--- config.mk ---
export PLATFORM = ihp-sg13g2
export DESIGN_NAME = psum_drain
export DESIGN_NICKNAME = d
export VERILOG_FILES = /design/src/rtl/psum_drain.sv
export SDC_FILE = /design/constraint.sdc
export NUM_CORES = 1
export LEC_CHECK = 0
export BUFFER_PORTS_ARGS = -buffer_cell sg13g2_buf_4
export CORE_MARGIN = 20
export CORE_UTILIZATION = 51
export DETAILED_ROUTE_END_ITERATION = 16
export PLACE_DENSITY = 0.8
export SYNTH_ARGS = -nofsm -noshare
export SYNTH_HDL_FRONTEND = slang
export SYNTH_SLANG_ARGS = --single-unit
--- constraint.sdc ---
create_clock -name clk -period 1.2 [get_ports clk]
set_input_delay 0.24 -clock clk [delete_from_list [all_inputs] [get_ports clk]]
set_output_delay 0.24 -clock clk [all_outputs]
set_load 0.03 [all_outputs]
--- src/rtl/psum_drain.sv ---
// ----------------------------------------------------------------------------
// psum_drain
//
// Drains a contiguous region of the partial-sum buffer to a downstream
// valid/ready consumer (DMA). A one-cycle start in IDLE latches a base address
// and a word count. Reads are then issued to the buffer's 1-cycle-latency read
// port. Returned words pass through a 2-entry output FIFO, and the FIFO head
// drives the output beat.
//
// Ports
//   clk         clock, all logic on the rising edge
//   rst         synchronous, active-low reset
//   start       one-cycle drain request (honoured in IDLE only)
//   base_addr   first word address, sampled on accepted start
//   word_cnt    number of words to drain (0..2^ADDR_W), sampled on start
//   psum_raddr  buffer read address
//   psum_ren    buffer read strobe, data returns on psum_rdata one cycle later
//   psum_rdata  buffer read data
//   out_valid   out_data/out_last hold a beat
//   out_ready   downstream accepts the beat when out_valid & out_ready
//   out_data    drained word
//   out_last    final beat of the drain
//   busy        high from accepted start until the done cycle completes
//   done        one-cycle pulse after the final beat has been accepted
// ----------------------------------------------------------------------------
module psum_drain #(
  parameter int ADDR_W = 11,
  parameter int DATA_W = 32
) (
  input  logic              clk,
  input  logic              rst,
  input  logic              start,
  input  logic [ADDR_W-1:0] base_addr,
  input  logic [ADDR_W:0]   word_cnt,
  output logic [ADDR_W-1:0] psum_raddr,
  output logic              psum_ren,
  input  logic [DATA_W-1:0] psum_rdata,
  output logic              out_valid,
  input  logic              out_ready,
  output logic [DATA_W-1:0] out_data,
  output logic              out_last,
  output logic              busy,
  output logic              done
);

  typedef enum logic [1:0] {
    S_IDLE  = 2'd0,
    S_RUN   = 2'd1,
    S_FLUSH = 2'd2,
    S_DONE  = 2'd3
  } state_t;

  localparam logic [ADDR_W:0] CNT_ONE = {{ADDR_W{1'b0}}, 1'b1};

  // Control state
  state_t            state_q;
  logic [ADDR_W-1:0] addr_q;
  logic [ADDR_W:0]   total_q;
  logic [ADDR_W:0]   issue_q;
  logic              busy_q;
  logic              done_q;

  // Read pipeline: a read issued in cycle k has its data on psum_rdata in k+1
  logic              rvalid_q;
  logic              rlast_q;

  // Output FIFO
  logic [DATA_W-1:0] fifo_data_q [2];
  logic [1:0]        fifo_last_q;
  logic              rd_ptr_q;
  logic              wr_ptr_q;
  logic [1:0]        fifo_cnt_q;
  logic [1:0]        fifo_cnt_d;

  logic              fifo_nonempty_s;
  logic              push_s;
  logic              pop_s;
  logic              final_pop_s;
  logic [2:0]        occ_s;
  logic              issue_s;
  logic              last_issue_s;

  // Flow control and read issue decision
  always_comb begin
    fifo_nonempty_s = (fifo_cnt_q != 2'd0);
    push_s          = rvalid_q;
    pop_s           = fifo_nonempty_s & out_ready;
    final_pop_s     = pop_s & fifo_last_q[rd_ptr_q];
    // Occupancy the FIFO will have once this cycle's push/pop settle. A read
    // issued now lands two edges later, so issuing is safe only while this
    // is below the FIFO depth. Crediting the pop in the same cycle is what
    // lets a 2-deep FIFO sustain one beat per cycle.
    occ_s           = {1'b0, fifo_cnt_q} + {2'b00, rvalid_q} - {2'b00, pop_s};
    if (state_q == S_RUN) begin
      issue_s = (occ_s < 3'd2);
    end else begin
      issue_s = 1'b0;
    end
    last_issue_s = issue_s & (issue_q == (total_q - CNT_ONE));
  end

  // FIFO occupancy next state; push and pop together leave it unchanged
  always_comb begin
    fifo_cnt_d = fifo_cnt_q;
    case ({push_s, pop_s})
      2'b10:   fifo_cnt_d = fifo_cnt_q + 2'd1;
      2'b01:   fifo_cnt_d = fifo_cnt_q - 2'd1;
      default: fifo_cnt_d = fifo_cnt_q;
    endcase
  end

  // Drain FSM with address/issue counters and registered busy/done
  always_ff @(posedge clk) begin
    if (!rst) begin
      state_q <= S_IDLE;
      addr_q  <= {ADDR_W{1'b0}};
      total_q <= {(ADDR_W+1){1'b0}};
      issue_q <= {(ADDR_W+1){1'b0}};
      busy_q  <= 1'b0;
      done_q  <= 1'b0;
    end else begin
      case (state_q)
        S_IDLE: begin
          done_q <= 1'b0;
          if (start) begin
            addr_q  <= base_addr;
            total_q <= word_cnt;
            issue_q <= {(ADDR_W+1){1'b0}};
            busy_q  <= 1'b1;
            if (word_cnt == {(ADDR_W+1){1'b0}}) begin
              // Empty region: nothing to read, report completion directly
              state_q <= S_DONE;
              done_q  <= 1'b1;
            end else begin
              state_q <= S_RUN;
            end
          end else begin
            busy_q <= 1'b0;
          end
        end
        S_RUN: begin
          if (issue_s) begin
            // Address wraps naturally at the ADDR_W boundary
            addr_q  <= addr_q + {{(ADDR_W-1){1'b0}}, 1'b1};
            issue_q <= issue_q + CNT_ONE;
            if (last_issue_s) begin
              state_q <= S_FLUSH;
            end
          end
        end
        S_FLUSH: begin
          if (final_pop_s) begin
            state_q <= S_DONE;
            done_q  <= 1'b1;
          end
        end
        S_DONE: begin
          done_q  <= 1'b0;
          busy_q  <= 1'b0;
          state_q <= S_IDLE;
        end
        default: begin
          state_q <= S_IDLE;
          busy_q  <= 1'b0;
          done_q  <= 1'b0;
        end
      endcase
    end
  end

  // Read-return tracking; the last-beat tag travels alongside the read
  always_ff @(posedge clk) begin
    if (!rst) begin
      rvalid_q <= 1'b0;
      rlast_q  <= 1'b0;
    end else begin
      rvalid_q <= issue_s;
      rlast_q  <= last_issue_s;
    end
  end

  // Output FIFO storage and pointers; returned data is pushed in its valid cycle
  always_ff @(posedge clk) begin
    if (!rst) begin
      for (int i = 0; i < 2; i++) begin
        fifo_data_q[i] <= {DATA_W{1'b0}};
      end
      fifo_last_q <= 2'b00;
      rd_ptr_q    <= 1'b0;
      wr_ptr_q    <= 1'b0;
      fifo_cnt_q  <= 2'd0;
    end else begin
      if (push_s) begin
        fifo_data_q[wr_ptr_q] <= psum_rdata;
        fifo_last_q[wr_ptr_q] <= rlast_q;
        wr_ptr_q              <= ~wr_ptr_q;
      end
      if (pop_s) begin
        rd_ptr_q <= ~rd_ptr_q;
      end
      fifo_cnt_q <= fifo_cnt_d;
    end
  end

  // The head entry is held until accepted, so data/last stay stable under stall
  assign out_valid  = fifo_nonempty_s;
  assign out_data   = fifo_data_q[rd_ptr_q];
  assign out_last   = fifo_last_q[rd_ptr_q] & fifo_nonempty_s;
  assign psum_raddr = addr_q;
  assign psum_ren   = issue_s;
  assign busy       = busy_q;
  assign done       = done_q;

endmodule

==> results_dict.tcl, run 1 <==
set metrics [dict create \
    slowest_stage "nor4_2" \
    place_congestion 0.5634 \
    hold_buffers 0 \
    finalSetupViolCount 6 \
    top_layer "Metal5" \
    grt_setup_unrepaired "yes" \
    cp_top_family "simple AND/OR/NAND/NOR gates" \
    routedWlPerCell_um 24.25 \
    path_class "reg -> reg" \
    tap_cells 0 \
    n_antenna_cell 0 \
    antenna_left 0 \
    die_area_mm2 0.03276 \
    hold_path.class "in -> reg" \
    antenna_found_initial 0 \
    cp.required_ns 1.37 \
    drtPass1Iterations 4 \
    metal4_length_um 775 \
    vias_per_cell 5.665 \
    violations "fanout limit, setup timing" \
    p_per_area_mw_per_mm2 659.3 \
    coreArea_mm2 0.01914 \
    dieWidth_um 181.0 \
    fp-row-count 36 \
    fmax_mhz 790.1 \
    cts.htree.levels 4 \
    fin_worst_skew_ns 0.008536 \
    cts.clk_slew.worst_paths_ns 0.03 \
    setup_tns_ns -0.2429 \
    synthFlopType "dfrbpq_1" \
    final_nets 926 \
    status "complete, but fails checks" \
    grt_pass1_vias 5036 \
    drive_above_1_share 0.2081 \
    area_delta_synth_final_pct 36.39 \
    path_cells "nor4_2 > nand2_2 > xor2_1 > a221oi_1 > or3_2 > and3_1" \
    grt_max_degree 17 \
    netlist_instances 584 \
    grt_pass1_wl_um 32990 \
    fanout_violations 1 \
    initial_utilization 0.5299 \
    io_buffers 106 \
    synth_top_cell_by_area "dfrbpq_1" \
    vias 4900 \
    hpwl_um 16460 \
    pre_cts_slack_ns -0.1228 \
    cpPeakStageDelay_ns 0.23 \
    clk_path_buf_depth 2 \
    syn_area_per_cell_um2 17.36 \
    setup_ws_ns -0.06571 \
    drv_cap 0 \
    cts_buffers 17 \
    die_h_um 181.0 \
    yosysSeqAreaShare 0.5412 \
    syn_area_mm2 0.01014 \
    finalCritPeriodShare 1.055 \
    fin_cells 865 \
    worstPathMaxFanout 3 \
    synth_area_leaders "dfrbpq_1, a22oi_1, mux2_1" \
    grt_overflow_total 0 \
    slew_headroom 0.9131 \
    utilization 0.7227 \
    ios 107 \
    synth_cell_types 37 \
    vdd_drop_max_v 0.008734 \
    synth_top_area_frac 0.5412 \
    totalWireLength_um 20970 \
    end_kind "register" \
    cp-start-kind "register" \
    clkLatencyLatePin_ns 0.30 \
    cts_tree "done" \
    arrival_ns 1.44 \
    fin_crit_ns 1.266 \
    tightest_slew_ns 0.2180 \
    synth_warnings 1 \
    wl_metal3_um 8643 \
    cts_root_buffer "buf_8" \
    ys_ff_latch 112 \
    wl_metal2_um 11520 \
    dpl.cell_count 830 \
    drc_errors 0 \
    grtUsageTotal 0.08630 \
    hold_viol 0 \
    p_leak_nw 439.2 \
    drt_iter0_drc 328 \
    clock_sinks 112 \
    crit_buf_inv 0 \
    finalMaxSlewViolations 0 \
]
through the flow:
stage / power [mW] / area [µm²] / hold slack, ns
2_1_floorplan: 5.743 / 10950 / 0.2789
3_3_place_gp: 6.055 / 12660 / 0.2978
3_5_place_dp: 6.087 / 12660 / 0.3023
4_1_cts: 9.135 / 13720 / 0.09824
5_1_grt: 9.372 / 13830 / 0.09165
6_report: 9.119 / 13830 / 0.1201
per-layer routing:
metal   track usage  up-vias
Metal1            -     2552
Metal2       0.2289     2194
Metal3       0.1267      150
Metal4     0.001777        4
Metal5            0        -
where the power goes:
group,switching [mW],internal [mW]
registers,0.0660,5.21
logic,0.440,0.416
clock network,0.992,1.99
path summary, 6_finish.rpt:
path / from / slack, ns / end / depth (start not counted)
min: word_cnt[3] / 0.12 / total_q[3] / 3
max reg2reg: total_q[4] / -0.07 / state_q[0] / 6
min reg2reg: busy / 0.31 / busy / 2
max: total_q[4] / -0.07 / state_q[0] / 6
cell usage after synthesis, types with 9 or more instances:
cell and number:
a21oi_1 24, a22oi_1 71, buf_1 26, dfrbpq_1 112, inv_1 83, mux2_1 35
nand2_1 28, nor2_1 43, nor2b_1 9, nor3_1 17, o21ai_1 25, xnor2_1 16
sequential cells by signal (all words and copies together), names as in the netlist, 2 cells and up, named ones only:
register     cells
fifo_data_q     64
issue_q         12
total_q         12
psum_raddr      11
fifo_cnt_q       2
fifo_last_q      2
state_q          2
area by class of cell:
type	count	area, µm²
repair buffers	193	2446
inverters	84	462.7
clock buffers	17	749.3
tie cells	112	812.9
flip-flops and latches	112	5503
fillers	835	5307
multi-input cells	347	3857
kinds of logic after synthesis:
kind of cell              share of synthesized area
AOI/OAI and AO/OA                            0.1427
and+or+nand+nor                              0.1344
xor gates and xnor gates                    0.03293
other                                     0.0007159
muxes                                       0.06461
buffers and inverters                       0.08340
DFF                                          0.5412
placed cells by master, fill, tap and decap left out, types with 2 or more instances in the layout:
cell and n:
tiehi 112, buf_4 106, dfrbpq_1 103, inv_1 83, a22oi_1 71, buf_1 59
nor2_1 42, mux2_1 35, nand2_1 28, o21ai_1 25, a21oi_1 23, nor3_1 17
buf_16 17, xnor2_1 16, buf_8 14, buf_2 14, nor2b_1 9, dfrbpq_2 9
a221oi_1 8, nand4_1 8, a21o_1 7, xor2_1 7, nand3_1 7, and2_1 6
nor4_2 5, nand2b_1 4, and3_1 4, nor4_1 4, and4_1 4, nand2_2 3
a21oi_2 2, nor3_2 2, or2_1 2
worst min-delay path, stage by stage:
cell and delay, ns:
buf_4 0.06, nand2_1 0.03, a21oi_1 0.05
what timing repair did:
| item | in CTS | in global routing |
|---|---|---|
| setup buffers | 14 | 6 |
| setup endpoints to repair | 37 | 93 |
| pin swaps | 15 | 9 |
| gates resized for setup | 29 | 11 |
No activity file was read; power rests on OpenSTA's default activity.
==> run 2, diff against run 1 <==
--- a/config.mk
+++ b/config.mk
@@ -5,6 +5,7 @@
 export SDC_FILE = /design/constraint.sdc
 export NUM_CORES = 1
 export LEC_CHECK = 0
+export ABC_AREA = 1
 export BUFFER_PORTS_ARGS = -buffer_cell sg13g2_buf_4
 export CORE_MARGIN = 20
 export CORE_UTILIZATION = 51
==> run 2 against run 1 <==
The run still ends with fanout limit, setup timing unresolved. Routed wire length is 18% higher. Synthesized cell count grew 21%. Critical path type unchanged. Sequential power grew 14%. Flip-flop and latch count unchanged. Worst hold slack worse by 0.012 ns. Clock power increased by 8.4%. Cell area is 12% higher. Critical endpoint is now issue_q[10].
==> results_dict.tcl, run 2 <==
set metrics [dict create \
    ys_ff_latch 112 \
    routedWlPerCell_um 22.70 \
    cts.clk_slew.worst_paths_ns 0.03 \
    slew_headroom 0.9044 \
    coreArea_mm2 0.01927 \
    vdd_drop_max_v 0.01737 \
    violations "fanout limit, setup timing" \
    vias 5877 \
    muxShareOfSynthArea 0 \
    drv_cap 0 \
    fin_cells 1088 \
    p_int_mw 10.22 \
    finalMaxSlewViolations 0 \
    synthXorXnorAreaFrac 0.02537 \
    grt_setup_unrepaired "yes" \
    setup_tns_ns -8.431 \
    dpl.cell_count 1025 \
    p_clk_frac 0.233 \
    layout_common_cells "buf_1, o21ai_1, tiehi" \
    fin_worst_skew_ns 0.004766 \
    hold_buffers 0 \
    p_per_area_mw_per_mm2 897.5 \
    antenna_found_initial 0 \
    cts.htree.levels 4 \
    synth_comb_area_leader "simple AND/OR/NAND/NOR gates" \
    grt_overflow_total 0 \
    synthSimpleGateAreaFrac 0.2089 \
    cts_root_buffer "buf_8" \
    dieWidth_um 182.1 \
    status "complete, but fails checks" \
    synth_top_cell_by_area "dfrbpq_1" \
    fmax_mhz 619.6 \
    io_buffers 106 \
    clk_path_buf_depth 2 \
    synth_compound_area_frac 0.1534 \
    netlist_instances 705 \
    synth_area_leaders "dfrbpq_1, o21ai_1, nand2_1" \
    final_nets 1134 \
    switchingPower_mw 3.664 \
    top_regs "fifo_data_q x64, issue_q x12, total_q x12" \
    arrival_ns 1.78 \
    top_register "fifo_data_q" \
    cp.required_ns 1.36 \
    synth_top_area_frac 0.5327 \
    yosys-top-cells-count "nand2_1, o21ai_1, dfrbpq_1" \
    drc_errors 0 \
    cp-start-kind "register" \
    fp-row-count 36 \
    worstPathMaxFanout 3 \
    yosysSeqAreaShare 0.5327 \
    largest_reg_flops 64 \
    end_kind "register" \
    n_antenna_cell 0 \
    synth_warnings 1 \
    switching_share 0.2638 \
    antenna_left 0 \
    synthFlopType "dfrbpq_1" \
    hold_viol 0 \
    grt_max_degree 17 \
    totalWireLength_um 24700 \
    wl_metal2_um 13460 \
    wl_metal3_um 10050 \
    initial_utilization 0.5346 \
    path_class "reg -> reg" \
    drive_above_1_share 0.2463 \
    cts_tree "done" \
    place_congestion 0.5448 \
    grt_pass1_vias 5906 \
    synthMostInstantiatedCell "nand2_1" \
    clkLatencyLatePin_ns 0.30 \
    die_h_um 182.1 \
    layout_commonest_cell "buf_1" \
    hpwl_um 17760 \
    setup_ws_ns -0.4138 \
    vias_per_cell 5.402 \
    syn_area_per_cell_um2 14.61 \
    area_delta_synth_final_pct 50.24 \
    clock_sinks 112 \
    metal4_length_um 1190 \
    finalCritPeriodShare 1.345 \
    nFillCells 689 \
    fin_crit_ns 1.614 \
    drtPass1Iterations 4 \
    fanout_violations 1 \
    tightest_slew_ns 0.2396 \
    drt_iter0_drc 332 \
    die_area_mm2 0.03317 \
    finalSetupViolCount 52 \
    syn_area_mm2 0.01030 \
    p_leak_nw 383.8 \
    tap_cells 0 \
    synth_cell_types 28 \
    grtUsageTotal 0.09778 \
    ios 107 \
    p_comb_frac 0.334 \
    cts_buffers 17 \
    hold_path.class "in -> reg" \
    grt_pass1_wl_um 37860 \
    seq_power_share 0.433 \
]
run 2: cell types whose count changed after synthesis, sizes merged, moves of 7 or more:
cell	delta
nand2	+134
o21ai	+100
a22oi	-62
mux2	-36
inv	+22
a21oi	+12
buf	-9
nand3	+9
a221oi	-8
a21o	-7
run 2: stage by stage:
stage	instance area (µm²)	hold slack (ns)	utilization	total power, mW	worst slack (ns)
2_1_floorplan	11130	0.2680	-	7.875	-0.2241
3_3_place_gp	13500	0.2758	0.7008	9.202	-0.2336
3_5_place_dp	13500	0.2915	0.7008	9.341	-0.3377
4_1_cts	15120	0.08830	0.7849	13.50	-0.3428
5_1_grt	15480	0.07979	0.8031	14.44	-0.5874
6_report	15480	0.1080	0.8031	13.89	-0.4138
run 2: layer usage:
layer | vias to the layer above | global-route usage | share of wire
Metal1 | 2997 | - | -
Metal2 | 2680 | 0.2529 | 0.54
Metal3 | 200 | 0.1463 | 0.41
Metal4 | 0 | 0.004985 | 0.048
Metal5 | - | 0 | 0
run 2: cell families (layout without fill, tap and decap cells):
group / after synthesis / count (layout)
DFF: 112 / 112
AOI/OAI and AO/OA: 172 / 172
other: 1 / 112
xor gates and xnor gates: 18 / 18
and+or+nand+nor: 265 / 265
buffers and inverters: 137 / 409
run 2: timing repair:
item	in CTS	in global routing
resized for setup	80	61
setup buffers	31	13
pin swaps	40	37
endpoints found under the setup margin	58	100
run 2: power by group through the flow:
stage / Clock [mW] / Combinational (mW) / Sequential, mW
floorplan: 0 / 1.76 / 6.12
global placement: 0 / 3.19 / 6.01
detailed placement: 0 / 3.31 / 6.03
CTS: 3.28 / 4.23 / 5.99
global route: 3.42 / 4.98 / 6.04
finish: 3.24 / 4.64 / 6.01
run 2: critical path, stage by stage (launching register included):
cell and delay [ns]:
dfrbpq_2 0.20, inv_4 0.04, nand2_2 0.04, nand2_2 0.06, nor2_2 0.09, buf_1 0.09, o21ai_1 0.07, or2_1 0.14
buf_2 0.09, nand2_2 0.04, nand2_2 0.08, nor4_2 0.14, nand2_2 0.10, nor3_2 0.14, o21ai_1 0.09, nor2b_1 0.09
run 2: worst paths after layout:
path,start,to,slack (ns),cells after the start
setup / recovery,fifo_cnt_q[0],issue_q[10],-0.41,15
hold / removal,psum_rdata[21],fifo_data_q[1][21],0.11,3
setup reg to reg,fifo_cnt_q[0],issue_q[10],-0.41,15
hold reg to reg,fifo_data_q[1][21],fifo_data_q[1][21],0.30,2
run 2: area by class of cell:
type | count | area [µm²] | area share
Sequential cell | 112 | 5501 | 0.3555
Multi-Input combinational cell | 455 | 4278 | 0.2765
Timing Repair Buffer | 271 | 3427 | 0.2215
Clock buffer | 32 | 858.2 | 0.05546
Tie cell | 112 | 812.9 | 0.05253
Inverter | 106 | 596.9 | 0.03857
==> run 3, diff against run 2 <==
--- a/config.mk
+++ b/config.mk
@@ -10,6 +10,7 @@
 export CORE_MARGIN = 20
 export CORE_UTILIZATION = 51
 export DETAILED_ROUTE_END_ITERATION = 16
+export MAX_ROUTING_LAYER = Metal4
 export PLACE_DENSITY = 0.8
 export SYNTH_ARGS = -nofsm -noshare
 export SYNTH_HDL_FRONTEND = slang
==> run 3 against run 2 <==
The run still ends with fanout limit, setup timing unresolved. Die area unchanged. Sequential power barely moved. Worst hold slack worse by 0.0035 ns. Utilization grew 0.75 points. Combinational power up 4.7%. Register-to-register slack worse by 0.04 ns. Highest routed layer unchanged.
==> results_dict.tcl, run 3 (synthesis gave the netlist of run 2 again) <==
set metrics [dict create \
    drt_iter0_drc 331 \
    worstPathMaxFanout 3 \
    fin_crit_ns 1.653 \
    holdWs_ns 0.1045 \
    n_antenna_cell 0 \
    clock_sinks 112 \
    largest_reg_flops 64 \
    routedWlPerCell_um 23.34 \
    hpwl_um 17760 \
    drc_errors 0 \
    placed_cell_area_mm2 0.01350 \
    fmax_mhz 604.8 \
    p_per_area_mw_per_mm2 904.3 \
    finalMaxSlewViolations 0 \
    p_leak_nw 381.6 \
    status "complete, but fails checks" \
    totalWireLength_um 25460 \
    fp-row-count 36 \
    clk_path_buf_depth 2 \
    fin_worst_skew_ns 0.01507 \
    fanout_violations 1 \
    worstHoldEndpoint "fifo_data_q[1][21]" \
    clkLatencyLatePin_ns 0.30 \
    cp-start-kind "register" \
    antenna_left 0 \
    r2r-start "fifo_cnt_q[0]" \
    finalCritPeriodShare 1.378 \
    vdd_drop_max_v 0.01749 \
    hold_viol 0 \
    cts_buffers 17 \
    ios 107 \
    antenna_found_initial 0 \
    hold_buffers 0 \
    drv_cap 0 \
    hold_depth 3 \
    tap_cells 0 \
    vias_per_cell 5.534 \
    holdCritStartpoint "psum_rdata[21]" \
    final_nets 1137 \
    slew_headroom 0.9109 \
    arrival_ns 1.82 \
    die_area_mm2 0.03317 \
    grt_pass1_vias 5927 \
    coreArea_mm2 0.01927 \
    tightest_slew_ns 0.2234 \
    place_congestion 0.6791 \
    cp.required_ns 1.37 \
    drtPass1Iterations 5 \
    grt_overflow_total 0 \
    cts.clk_slew.worst_paths_ns 0.03 \
    r2r_cells 15 \
    die_h_um 182.1 \
    r2r_end "issue_q[10]" \
    vias 6038 \
    cts_tree "done" \
    postLayoutCellArea_mm2 0.01562 \
    grtUsageTotal 0.1357 \
    dieWidth_um 182.1 \
    grt_pass1_wl_um 38060 \
    setup_ws_ns -0.4534 \
    path_class "reg -> reg" \
    finalSetupViolCount 53 \
    area_delta_synth_final_pct 51.65 \
    grt_setup_unrepaired "yes" \
    violations "fanout limit, setup timing" \
    end_kind "register" \
    drive_above_1_share 0.2566 \
    cts.htree.levels 4 \
    setup_tns_ns -10.59 \
    top_regs "fifo_data_q x64, issue_q x12, total_q x12" \
    layout_common_cells "buf_1, o21ai_1, tiehi" \
    nFillCells 665 \
    initial_utilization 0.5346 \
    r2r_slack_ns -0.45 \
    io_buffers 106 \
    layout_commonest_cell "buf_1" \
    hold_path.class "in -> reg" \
    grt_max_degree 17 \
    cts_root_buffer "buf_8" \
    top_register "fifo_data_q" \
]
[run 3: layer usage]
layer   track usage  routed length, µm  vias up
Metal1            -                  -     2998
Metal4     0.004446               1510        0
Metal2       0.2542              13580     2784
Metal5            -                  0        -
Metal3       0.1454              10370      256
[run 3: per-stage QoR]
step,util,std cells,total power [mW],setup slack (ns)
global route,0.8106,1091,14.67,-0.5708
CTS,0.7849,1087,13.50,-0.3428
finish,0.8106,1091,14.13,-0.4534
global placement,0.7008,1025,9.202,-0.2336
detailed placement,0.7008,1025,9.341,-0.3377
floorplan,-,816,7.875,-0.2241
[run 3: repair_timing]
action | CTS | global route
cloned | 0 | 0
setup buffers | 31 | 17
pin swaps | 40 | 39
gates resized for setup | 80 | 76
setup endpoints to repair | 58 | 102
[run 3: layout make-up]
| class | count | area, µm² | share of cell area |
|---|---|---|---|
| Sequential cell | 112 | 5501 | 0.3522 |
| Inverter | 106 | 596.9 | 0.03822 |
| Timing Repair Buffer | 274 | 3520 | 0.2253 |
| Tie cell | 112 | 812.9 | 0.05204 |
| Multi-Input combinational cell | 455 | 4331 | 0.2773 |
| Clock buffer | 32 | 858.2 | 0.05494 |
[run 3: how the worst max path moves through the flow]
stage                   to  cells past startpoint           from
2_1_floorplan  issue_q[10]                     15  fifo_cnt_q[1]
3_3_place_gp    state_q[1]                     16     total_q[0]
3_5_place_dp    state_q[1]                     15     total_q[0]
4_1_cts         state_q[1]                     15     total_q[0]
5_1_grt         state_q[1]                     15     total_q[0]
6_report       issue_q[10]                     15  fifo_cnt_q[0]
[run 3: critical path, stage by stage (launching register included)]
cell and delay, ns:
dfrbpq_2 0.20, inv_4 0.04, nand2_2 0.04, nand2_2 0.06
nor2_2 0.08, buf_1 0.10, o21ai_1 0.08, or2_1 0.15
buf_2 0.10, nand2_2 0.04, nand2_2 0.09, nor4_2 0.15
nand2_2 0.10, nor3_2 0.13, o21ai_1 0.09, nor2b_1 0.08
[run 3: power by group]
part | internal (mW) | total [mW] | switching, mW
Sequential | 5.78 | 6.01 | 0.226
Combinational | 2.46 | 4.86 | 2.39
Clock | 2.14 | 3.26 | 1.12
Total | 10.4 | 14.1 | 3.74
